## config.mk

```make
export PLATFORM = asap7
export DESIGN_NAME = dpic_mem_master_flat
export DESIGN_NICKNAME = d
export VERILOG_FILES = /design/src/rtl/dpic_mem_master_if.sv /design/src/rtl/dpic_mem_master.sv /design/src/flat_wrapper.sv
export SDC_FILE = /design/constraint.sdc
export NUM_CORES = 1
export LEC_CHECK = 0
export BUFFER_PORTS_ARGS = -buffer_cell BUFx2_ASAP7_75t_R
export CAP_MARGIN = 25
export CORE_UTILIZATION = 40
export CORNER = BC
export CTS_CLUSTER_SIZE = 40
export DETAILED_ROUTE_END_ITERATION = 6
export PLACE_DENSITY = 0.68
export SLEW_MARGIN = 20
export SYNTH_ARGS = -nofsm -noshare
export SYNTH_HDL_FRONTEND = slang
export SYNTH_SLANG_ARGS = --single-unit
```

## constraint.sdc

```tcl
# times in ps, capacitances in fF
create_clock -name clk -period 690 [get_ports clk]
set_input_delay 138 -clock clk [delete_from_list [all_inputs] [get_ports clk]]
set_output_delay 138 -clock clk [all_outputs]
set_load 2 [all_outputs]
```

## src/rtl/dpic_mem_master_if.sv

```systemverilog
// Request/response and memory-port bundle for dpic_mem_master.
//   req_*   : one load/store request from the LSU/EXU (valid/ready)
//   resp_*  : load data / error back to the pipeline (valid/ready)
//   mem_rd_*: read port of the DPI-C memory (sampled at posedge, data next cycle)
//   mem_we_*: write port of the DPI-C memory (one-cycle strobe)
// modport master: the initiator (dpic_mem_master); modport slave: everything around it.
interface dpic_mem_master_if #(
    parameter int unsigned ADDR_W = 64
);
    localparam int unsigned DATA_W = 64;
    localparam int unsigned MASK_W = 8;

    logic              req_valid;
    logic              req_ready;
    logic              req_wen;
    logic [1:0]        req_size;
    logic              req_signed;
    logic [ADDR_W-1:0] req_addr;
    logic [DATA_W-1:0] req_wdata;

    logic              resp_valid;
    logic              resp_ready;
    logic [DATA_W-1:0] resp_rdata;
    logic              resp_err;

    logic              mem_rd_en;
    logic [ADDR_W-1:0] mem_rd_addr;
    logic [DATA_W-1:0] mem_rd_data;

    logic              mem_we_en;
    logic [ADDR_W-1:0] mem_we_addr;
    logic [DATA_W-1:0] mem_we_data;
    logic [MASK_W-1:0] mem_we_mask;

    modport master (
        input  req_valid, req_wen, req_size, req_signed, req_addr, req_wdata,
        output req_ready,
        output resp_valid, resp_rdata, resp_err,
        input  resp_ready,
        output mem_rd_en, mem_rd_addr,
        input  mem_rd_data,
        output mem_we_en, mem_we_addr, mem_we_data, mem_we_mask
    );

    modport slave (
        output req_valid, req_wen, req_size, req_signed, req_addr, req_wdata,
        input  req_ready,
        input  resp_valid, resp_rdata, resp_err,
        output resp_ready,
        input  mem_rd_en, mem_rd_addr,
        output mem_rd_data,
        input  mem_we_en, mem_we_addr, mem_we_data, mem_we_mask
    );
endinterface

```

## src/rtl/dpic_mem_master.sv

```systemverilog
// Single-outstanding load/store initiator for the DPI-C simulation memory.
// Accepts one request in IDLE, performs a one-cycle write or a read with
// one cycle of memory latency, and returns lane-extracted, sign/zero-extended
// load data. Misaligned requests are answered with resp_err and never touch memory.
// Ports:
//   clk  : clock, all state on posedge
//   rst  : asynchronous active-high reset
//   bus  : dpic_mem_master_if.master (request, response and memory ports)
module dpic_mem_master #(
    parameter int unsigned ADDR_W = 64
) (
    input  logic                clk,
    input  logic                rst,
    dpic_mem_master_if.master   bus
);
    localparam int unsigned DATA_W = 64;
    localparam int unsigned MASK_W = 8;
    localparam int unsigned OFF_W  = 3;

    typedef enum logic [2:0] {
        S_IDLE,
        S_WRITE,
        S_READ,
        S_RD_WAIT,
        S_RESP
    } state_t;

    state_t state;
    state_t state_nxt;

    logic [OFF_W-1:0]  ld_off;
    logic [1:0]        ld_size;
    logic              ld_signed;

    logic              misaligned_c;
    logic [MASK_W-1:0] size_mask_c;
    logic [DATA_W-1:0] shifted_c;
    logic [DATA_W-1:0] lane_c;

    // Natural-alignment check: low log2(size) address bits must be zero.
    always_comb begin
        misaligned_c = 1'b0;
        case (bus.req_size)
            2'd0:    misaligned_c = 1'b0;
            2'd1:    misaligned_c = bus.req_addr[0];
            2'd2:    misaligned_c = |bus.req_addr[1:0];
            default: misaligned_c = |bus.req_addr[2:0];
        endcase
    end

    // Low-justified byte mask for the store size.
    always_comb begin
        size_mask_c = MASK_W'(8'h00);
        case (bus.req_size)
            2'd0:    size_mask_c = MASK_W'(8'h01);
            2'd1:    size_mask_c = MASK_W'(8'h03);
            2'd2:    size_mask_c = MASK_W'(8'h0F);
            default: size_mask_c = MASK_W'(8'hFF);
        endcase
    end

    // Load lane extraction: bring the addressed bytes down, then extend.
    always_comb begin
        shifted_c = bus.mem_rd_data >> {ld_off, 3'b000};
        lane_c    = shifted_c;
        case (ld_size)
            2'd0:    lane_c = {{56{ld_signed & shifted_c[7]}},  shifted_c[7:0]};
            2'd1:    lane_c = {{48{ld_signed & shifted_c[15]}}, shifted_c[15:0]};
            2'd2:    lane_c = {{32{ld_signed & shifted_c[31]}}, shifted_c[31:0]};
            default: lane_c = shifted_c;
        endcase
    end

    // State register.
    always_ff @(posedge clk or posedge rst) begin
        if (rst) begin
            state <= S_IDLE;
        end else begin
            state <= state_nxt;
        end
    end

    // Next-state logic.
    always_comb begin
        state_nxt = state;
        case (state)
            S_IDLE: begin
                if (bus.req_valid) begin
                    if (misaligned_c) begin
                        state_nxt = S_RESP;
                    end else if (bus.req_wen) begin
                        state_nxt = S_WRITE;
                    end else begin
                        state_nxt = S_READ;
                    end
                end
            end
            S_WRITE:   state_nxt = S_RESP;
            S_READ:    state_nxt = S_RD_WAIT;
            S_RD_WAIT: state_nxt = S_RESP;
            S_RESP: begin
                if (bus.resp_ready) begin
                    state_nxt = S_IDLE;
                end
            end
            default:   state_nxt = S_IDLE;
        endcase
    end

    // Strobes and handshakes decoded from the state register; req_ready is
    // additionally held low while reset is asserted.
    always_comb begin
        bus.req_ready  = 1'b0;
        bus.resp_valid = 1'b0;
        bus.mem_rd_en  = 1'b0;
        bus.mem_we_en  = 1'b0;
        case (state)
            S_IDLE:  bus.req_ready  = ~rst;
            S_WRITE: bus.mem_we_en  = 1'b1;
            S_READ:  bus.mem_rd_en  = 1'b1;
            S_RESP:  bus.resp_valid = 1'b1;
            default: ;
        endcase
    end

    // Request capture, load result and response registers.
    always_ff @(posedge clk or posedge rst) begin
        if (rst) begin
            bus.resp_rdata  <= '0;
            bus.resp_err    <= 1'b0;
            bus.mem_rd_addr <= '0;
            bus.mem_we_addr <= '0;
            bus.mem_we_data <= '0;
            bus.mem_we_mask <= '0;
            ld_off          <= '0;
            ld_size         <= '0;
            ld_signed       <= 1'b0;
        end else begin
            case (state)
                S_IDLE: begin
                    if (bus.req_valid) begin
                        if (misaligned_c) begin
                            bus.resp_err   <= 1'b1;
                            bus.resp_rdata <= '0;
                        end else if (bus.req_wen) begin
                            bus.mem_we_addr <= bus.req_addr;
                            bus.mem_we_data <= bus.req_wdata;
                            bus.mem_we_mask <= size_mask_c;
                        end else begin
                            bus.mem_rd_addr <= {bus.req_addr[ADDR_W-1:OFF_W], OFF_W'(0)};
                            ld_off          <= bus.req_addr[OFF_W-1:0];
                            ld_size         <= bus.req_size;
                            ld_signed       <= bus.req_signed;
                        end
                    end
                end
                S_RD_WAIT: begin
                    bus.resp_rdata <= lane_c;
                end
                S_RESP: begin
                    if (bus.resp_ready) begin
                        bus.resp_rdata <= '0;
                        bus.resp_err   <= 1'b0;
                    end
                end
                default: ;
            endcase
        end
    end
endmodule

```

## src/flat_wrapper.sv

```systemverilog
// flat-port wrapper written by rule: the top's interface ports become plain ports
module dpic_mem_master_flat 
#(
    parameter int unsigned ADDR_W = 64
)
  (clk, rst, bus_req_valid, bus_req_wen, bus_req_size, bus_req_signed, bus_req_addr, bus_req_wdata, bus_req_ready, bus_resp_valid, bus_resp_rdata, bus_resp_err, bus_resp_ready, bus_mem_rd_en, bus_mem_rd_addr, bus_mem_rd_data, bus_mem_we_en, bus_mem_we_addr, bus_mem_we_data, bus_mem_we_mask);
  dpic_mem_master_if #(.ADDR_W(ADDR_W)) bus_i ();
  input  logic clk;
  input  logic rst;
  input wire logic [$bits(bus_i.req_valid)-1:0] bus_req_valid;
  input wire logic [$bits(bus_i.req_wen)-1:0] bus_req_wen;
  input wire logic [$bits(bus_i.req_size)-1:0] bus_req_size;
  input wire logic [$bits(bus_i.req_signed)-1:0] bus_req_signed;
  input wire logic [$bits(bus_i.req_addr)-1:0] bus_req_addr;
  input wire logic [$bits(bus_i.req_wdata)-1:0] bus_req_wdata;
  output wire logic [$bits(bus_i.req_ready)-1:0] bus_req_ready;
  output wire logic [$bits(bus_i.resp_valid)-1:0] bus_resp_valid;
  output wire logic [$bits(bus_i.resp_rdata)-1:0] bus_resp_rdata;
  output wire logic [$bits(bus_i.resp_err)-1:0] bus_resp_err;
  input wire logic [$bits(bus_i.resp_ready)-1:0] bus_resp_ready;
  output wire logic [$bits(bus_i.mem_rd_en)-1:0] bus_mem_rd_en;
  output wire logic [$bits(bus_i.mem_rd_addr)-1:0] bus_mem_rd_addr;
  input wire logic [$bits(bus_i.mem_rd_data)-1:0] bus_mem_rd_data;
  output wire logic [$bits(bus_i.mem_we_en)-1:0] bus_mem_we_en;
  output wire logic [$bits(bus_i.mem_we_addr)-1:0] bus_mem_we_addr;
  output wire logic [$bits(bus_i.mem_we_data)-1:0] bus_mem_we_data;
  output wire logic [$bits(bus_i.mem_we_mask)-1:0] bus_mem_we_mask;
  assign bus_i.req_valid = bus_req_valid;
  assign bus_i.req_wen = bus_req_wen;
  assign bus_i.req_size = bus_req_size;
  assign bus_i.req_signed = bus_req_signed;
  assign bus_i.req_addr = bus_req_addr;
  assign bus_i.req_wdata = bus_req_wdata;
  assign bus_req_ready = bus_i.req_ready;
  assign bus_resp_valid = bus_i.resp_valid;
  assign bus_resp_rdata = bus_i.resp_rdata;
  assign bus_resp_err = bus_i.resp_err;
  assign bus_i.resp_ready = bus_resp_ready;
  assign bus_mem_rd_en = bus_i.mem_rd_en;
  assign bus_mem_rd_addr = bus_i.mem_rd_addr;
  assign bus_i.mem_rd_data = bus_mem_rd_data;
  assign bus_mem_we_en = bus_i.mem_we_en;
  assign bus_mem_we_addr = bus_i.mem_we_addr;
  assign bus_mem_we_data = bus_i.mem_we_data;
  assign bus_mem_we_mask = bus_i.mem_we_mask;
  dpic_mem_master #(.ADDR_W(ADDR_W)) u_core (.clk(clk), .rst(rst), .bus(bus_i));
endmodule
```

==> impl_metrics.json, run 1 <==
{
  "status": "complete, no violations",
  "routed_wl_mm": 5.55,
  "r2r-end": "u_core.bus.resp_rdata[44]$_DFFE_PP0P_",
  "p_leak_nw": 126,
  "cts_tree": "built",
  "yosys.area_share.simple": 0.169,
  "synth_fa_ha_area_frac": 0,
  "skew_ps": 8.39,
  "hold_viol": 0,
  "crit_arrival_ps": 474,
  "r2r_slack_ps": 271,
  "synthCells": 1471,
  "antennaDiodeCount": 0,
  "cp_top_family": "buffers and inverters",
  "yosysSeqAreaShare": 0.495,
  "overflow": 0,
  "root_buffer": "BUFx8",
  "slew_headroom": 0.233,
  "critPathMaxFanout": 70,
  "yosysWarnings": 1,
  "slew_viol_final": 0,
  "powerDensity_nw_per_um2": 12700,
  "tightest_slew_ps": 245,
  "h-tree-depth": 1,
  "die_h_um": 24.6,
  "hp-class": "flip-flop to flip-flop",
  "path_class": "flip-flop to flip-flop",
  "grt_pass1_wl_mm": 8.27,
  "dieArea_um2": 606,
  "worstPathCellList": "BUFx3 -> INVx2 -> AO21x1 -> AO32x1 -> OAI21x1 -> AND4x2 -> AOI221x1",
  "clk_pin_slew_ps": 15,
  "drc": 0,
  "cts.sinks": 267,
  "rsz0062_at_grt": "no",
  "start_util": 0.404,
  "crit_buf_inv": 2,
  "grt_usage": 0.106,
  "postCtsSetupRepairBufs": 0,
  "crit_path_max_incr_delay_ps": 85,
  "synth_comb_area_leader": "compound AO/OA/AOI/OAI gates",
  "post-route-period-util": 0.607,
  "clk_path_buf_depth": 3,
  "cts_buffers": 15,
  "grt_max_degree": 94,
  "ioPinCount": 469,
  "setup_ws_ps": 271,
  "synth-main-ff-cell": "DFFASRHQNx1",
  "r2r_cells": 7,
  "nets": 2333,
  "dp_slack_ps": 258,
  "cp-start-kind": "flip-flop",
  "cp.required_ps": 745,
  "dp_hpwl_mm": 4.31,
  "first_iter_violations": 429,
  "cp_num_cells": 7,
  "tns_ps": 0,
  "viasPerCell": 6.87,
  "synth-async-reset-ratio": 1.00,
  "wl_per_cell_um": 2.40,
  "final-setup-viol-count": 0,
  "syn2layout_area_growth_pct": 24.2,
  "ant_nets": 0,
  "std_cell_rows": 83,
  "drt-pass1-iter-count": 4,
  "yosysUniqueCellTypes": 32,
  "synth_area_um2": 205,
  "via_count": 15860,
  "crit_slowest_cell": "INVx2",
  "crit_start": "u_core.ld_off[1]$_DFFE_PP0P_",
  "insertion_delay_ps": 68,
  "cts_resized": 0,
  "port_buffers": 465,
  "cp-end-kind": "flip-flop",
  "fillers": 2646,
  "die_w_um": 24.6,
  "fmax_mhz": 2390,
  "cts_hold_buf": 0,
  "synth-xor-area-share": 0,
  "gp_congestion": 0.597,
  "timing.rr.start": "u_core.ld_off[1]$_DFFE_PP0P_",
  "synth_area_per_cell_um2": 0.139,
  "synth_compound_area_frac": 0.232,
  "cp-endpoint": "u_core.bus.resp_rdata[44]$_DFFE_PP0P_",
  "peakVddDrop_mv": 3.20,
  "core_area_um2": 506,
  "grt_pass1_vias": 14644,
  "final_common_cell": "BUFx2",
  "ys_seq_elements": 267,
  "drv_cap": 0,
  "final_cell_mix": "466 x BUFx2, 289 x INVx1, 267 x DFFASRHQNx1, 267 x TIEHIx1, 241 x NAND2x1",
  "drive_gt1_frac": 0.393,
  "min_period_ps": 419
}
## cell usage after synthesis (4+ instances only)
library cell  number  area share
BUFx4f             7      0.0040
OA211x2           14      0.0080
NOR2x1            23      0.0098
AO21x1            81       0.035
AND2x2            68       0.029
AO211x2            6      0.0068
AOI221x1          32       0.032
AO32x1            15      0.0086
BUFx6f             5      0.0036
OA21x2           213        0.11
OR2x2             29       0.012
AND4x1             4      0.0020
OR3x1             17      0.0073
AO22x1             8      0.0051
AOI21x1           11      0.0063
NAND2x1          241        0.10
AO221x1           24       0.017
BUFx2             66       0.024
BUFx3             25       0.011
OAI21x1            9      0.0051
AND3x1             6      0.0026
INVx1            290       0.062
DFFASRHQNx1      267        0.49
## registers in the layout (all words and copies together), names as in the netlist
register	cells
u_core.bus.mem_we_mask	4
u_core.state	3
u_core.bus.resp_err	1
u_core.ld_size	2
u_core.bus.mem_rd_addr	61
u_core.ld_signed	1
u_core.bus.resp_rdata	64
u_core.bus.mem_we_addr	64
u_core.ld_off	3
u_core.bus.mem_we_data	64
## cell type report
cell class / instances / area, um^2 / share of cell area
flip-flops and latches: 267 / 101 / 0.398
multi-input cells: 808 / 82.1 / 0.323
repair buffers: 480 / 35.4 / 0.140
inverters: 291 / 12.8 / 0.0503
tie cells: 270 / 11.8 / 0.0465
clock buffers: 18 / 4.86 / 0.0191
well taps: 166 / 4.84 / 0.0191
clock inverters: 8 / 0.991 / 0.00390
## worst reg2reg max path, stage by stage (launching register included)
cell and delay [ps]:
DFFASRHQNx1 40, BUFx3 47, INVx2 99, AO21x1 45, AO32x1 31, OAI21x1 23
AND4x2 72, AOI221x1 51
## report_power, final
group	switching (mW)	internal [mW]	total (mW)
logic	0.815	0.822	1.64
registers	0.215	0.963	1.18
clock network	0.212	0.205	0.418
total	1.24	1.99	3.23
## per-layer routing
layer / global-route usage / vias to the layer above / routed length (um)
M1: - / 5705 / -
M7: 0 / - / 0
M2: 0.244 / 8647 / 1980
M3: 0.193 / 1198 / 2420
M4: 0.0410 / 308 / 701
M6: 0 / 0 / 2
M5: 0.0520 / 2 / 442
## worst min-delay path by stage
stage / start / end / slack (ps) / depth (start not counted)
2_1_floorplan: u_core.bus.mem_we_mask[0]$_DFFE_PP0P_ / u_core.bus.mem_we_mask[0]$_DFFE_PP0P_ / 36 / 1
3_3_place_gp: u_core.bus.mem_we_mask[0]$_DFFE_PP0P_ / u_core.bus.mem_we_mask[0]$_DFFE_PP0P_ / 37 / 1
3_5_place_dp: u_core.bus.mem_we_mask[0]$_DFFE_PP0P_ / u_core.bus.mem_we_mask[0]$_DFFE_PP0P_ / 38 / 1
4_1_cts: u_core.bus.mem_we_mask[0]$_DFFE_PP0P_ / u_core.bus.mem_we_mask[0]$_DFFE_PP0P_ / 39 / 1
5_1_grt: u_core.bus.mem_we_mask[0]$_DFFE_PP0P_ / u_core.bus.mem_we_mask[0]$_DFFE_PP0P_ / 40 / 1
6_report: u_core.bus.mem_we_mask[0]$_DFFE_PP0P_ / u_core.bus.mem_we_mask[0]$_DFFE_PP0P_ / 38 / 1
## kinds of logic (layout without fill, tap and decap cells)
| group | after synthesis | in the layout |
|---|---|---|
| DFF | 267 | 267 |
| buffers and inverters | 394 | 797 |
| AOI/OAI and AO/OA | 416 | 416 |
| other | 2 | 270 |
| and+or+nand+nor | 392 | 392 |
## metrics by stage
stage | power, mW | cell area (um^2) | instances | hold slack [ps] | utilization
after floorplan | 2.38 | 216 | 1739 | 36.0 | -
after global placement | 2.81 | 248 | 2282 | 37.3 | 0.491
after detailed placement | 2.82 | 248 | 2282 | 38.2 | 0.491
after CTS | 3.23 | 254 | 2308 | 38.5 | 0.502
after global routing | 3.33 | 254 | 2308 | 39.9 | 0.502
final | 3.23 | 254 | 2308 | 38.2 | 0.502
Note: power is estimated with default switching activity, not from simulation.
==> run 2: changes to the inputs <==
clock period = 410 ps   (was 690 ps; I/O delays follow)
==> impl_metrics.json, run 2 (same netlist as run 1, synthesis figures left out) <==
{
  "setup_ws_ps": 71.4,
  "p_leak_nw": 130,
  "viasPerCell": 6.91,
  "wl_m2_mm": 1.99,
  "top_regs": "u_core.bus.mem_we_addr: 64 flops, u_core.bus.mem_we_data: 64 flops, u_core.bus.resp_rdata: 64 flops",
  "clk_path_buf_depth": 3,
  "crit_path_max_incr_delay_ps": 70,
  "cts_hold_buf": 0,
  "post-route-util": 0.507,
  "min_period_ps": 339,
  "nets": 2347,
  "cts_resized": 0,
  "hold_viol": 0,
  "overflow": 0,
  "cts.sinks": 267,
  "wl_m3_mm": 2.47,
  "fmax_mhz": 2950,
  "drv_cap": 0,
  "slew_headroom": 0.477,
  "r2r_slack_ps": 71,
  "cp-end-kind": "flip-flop",
  "p_total_mw": 5.50,
  "r2r-end": "u_core.bus.resp_rdata[41]$_DFFE_PP0P_",
  "ant_nets": 0,
  "place_inst": 2294,
  "dieArea_um2": 606,
  "clk_pin_slew_ps": 21,
  "std_cell_rows": 83,
  "cts_tree": "built",
  "hp-class": "input port to flip-flop",
  "powerDensity_nw_per_um2": 21400,
  "drc": 0,
  "dr_wl_m4_um": 704,
  "wl_per_cell_um": 2.39,
  "final-setup-viol-count": 0,
  "die_h_um": 24.6,
  "tightest_slew_ps": 167,
  "crit_buf_inv": 1,
  "cp_top_family": "simple AND/OR/NAND/NOR gates",
  "holdWs_ps": 24.3,
  "die_w_um": 24.6,
  "gp_congestion": 0.599,
  "cp_num_cells": 6,
  "grt_usage": 0.107,
  "slew_viol_final": 0,
  "routed_wl_mm": 5.55,
  "start_util": 0.404,
  "status": "complete, no violations",
  "dp_slack_ps": 88.1,
  "cp-start-kind": "flip-flop",
  "grt_pass1_vias": 14623,
  "cp.required_ps": 466,
  "postPlaceCellArea_um2": 250,
  "tns_ps": 0,
  "grt_pass1_wl_mm": 8.27,
  "fin_area_um2": 257,
  "final_cells": 2323,
  "critPathMaxFanout": 63,
  "timing.rr.start": "u_core.ld_off[1]$_DFFE_PP0P_",
  "path_class": "flip-flop to flip-flop",
  "r2r_cells": 6,
  "cts_buffers": 16,
  "worstPathCellList": "BUFx3 -> AND2x2 -> AOI22x1 -> AO211x2 -> AND4x2 -> AOI221x1",
  "peakVddDrop_mv": 5.63,
  "cp-endpoint": "u_core.bus.resp_rdata[41]$_DFFE_PP0P_",
  "root_buffer": "BUFx8",
  "rsz0062_at_grt": "no",
  "crit_slowest_cell": "AND4x2",
  "final_cell_mix": "468 x BUFx2, 289 x INVx1, 267 x DFFASRHQNx1, 267 x TIEHIx1, 241 x NAND2x1",
  "first_iter_violations": 447,
  "syn2layout_area_growth_pct": 25.5,
  "crit_start": "u_core.ld_off[1]$_DFFE_PP0P_",
  "ioPinCount": 469,
  "final_common_cell": "BUFx2",
  "drive_gt1_frac": 0.397,
  "via_count": 16051,
  "h-tree-depth": 1,
  "grt_max_degree": 127,
  "postCtsSetupRepairBufs": 0,
  "insertion_delay_ps": 68,
  "drt-pass1-iter-count": 4,
  "antennaDiodeCount": 0,
  "core_area_um2": 506,
  "port_buffers": 465,
  "dp_hpwl_mm": 4.36,
  "post-route-period-util": 0.826,
  "crit_arrival_ps": 395,
  "skew_ps": 6.79
}
[run 2: worst min path at each step]
stage | end | slack (ps) | depth (start not counted) | start
2_1_floorplan | u_core.bus.mem_we_mask[0]$_DFFE_PP0P_ | 36 | 1 | u_core.bus.mem_we_mask[0]$_DFFE_PP0P_
3_3_place_gp | u_core.bus.mem_we_mask[0]$_DFFE_PP0P_ | 38 | 1 | u_core.bus.mem_we_mask[0]$_DFFE_PP0P_
3_5_place_dp | u_core.bus.resp_err$_DFFE_PP0P_ | 38 | 1 | u_core.bus.resp_err$_DFFE_PP0P_
4_1_cts | u_core.bus.mem_we_data[47]$_DFFE_PP0P_ | 23 | 2 | bus_req_wdata[47]
5_1_grt | u_core.bus.mem_we_data[26]$_DFFE_PP0P_ | 21 | 2 | bus_req_wdata[26]
6_report | u_core.bus.mem_we_addr[23]$_DFFE_PP0P_ | 24 | 2 | bus_req_addr[23]
[run 2: worst register-to-register path, stage delays in order (launching register included)]
cell         delay [ps]
DFFASRHQNx1          65
BUFx3                53
AND2x2               46
AOI22x1              20
AO211x2              27
AND4x2               70
AOI221x1             46
[run 2: per-layer routing]
metal / share of wire / GRT usage / up-vias
M1: - / - / 5734
M2: 0.36 / 0.247 / 8754
M3: 0.44 / 0.196 / 1244
M4: 0.13 / 0.0415 / 317
M5: 0.069 / 0.0454 / 2
M6: 0.00018 / 0 / 0
M7: 0 / 0 / -
[run 2: power by group]
part | internal [mW] | switching, mW
clock network | 0.396 | 0.369
registers | 1.62 | 0.361
logic | 1.38 | 1.37
total | 3.39 | 2.10
[run 2: area by class of cell]
type / count / area, um^2
Sequential cell: 267 / 101
Clock buffer: 23 / 5.67
Clock inverter: 5 / 1.04
Timing Repair Buffer: 493 / 37.2
Multi-Input combinational cell: 808 / 82.1
Tie cell: 270 / 11.8
Tap cell: 166 / 4.84
Inverter: 291 / 12.8
Fill cell: 2662 / 249
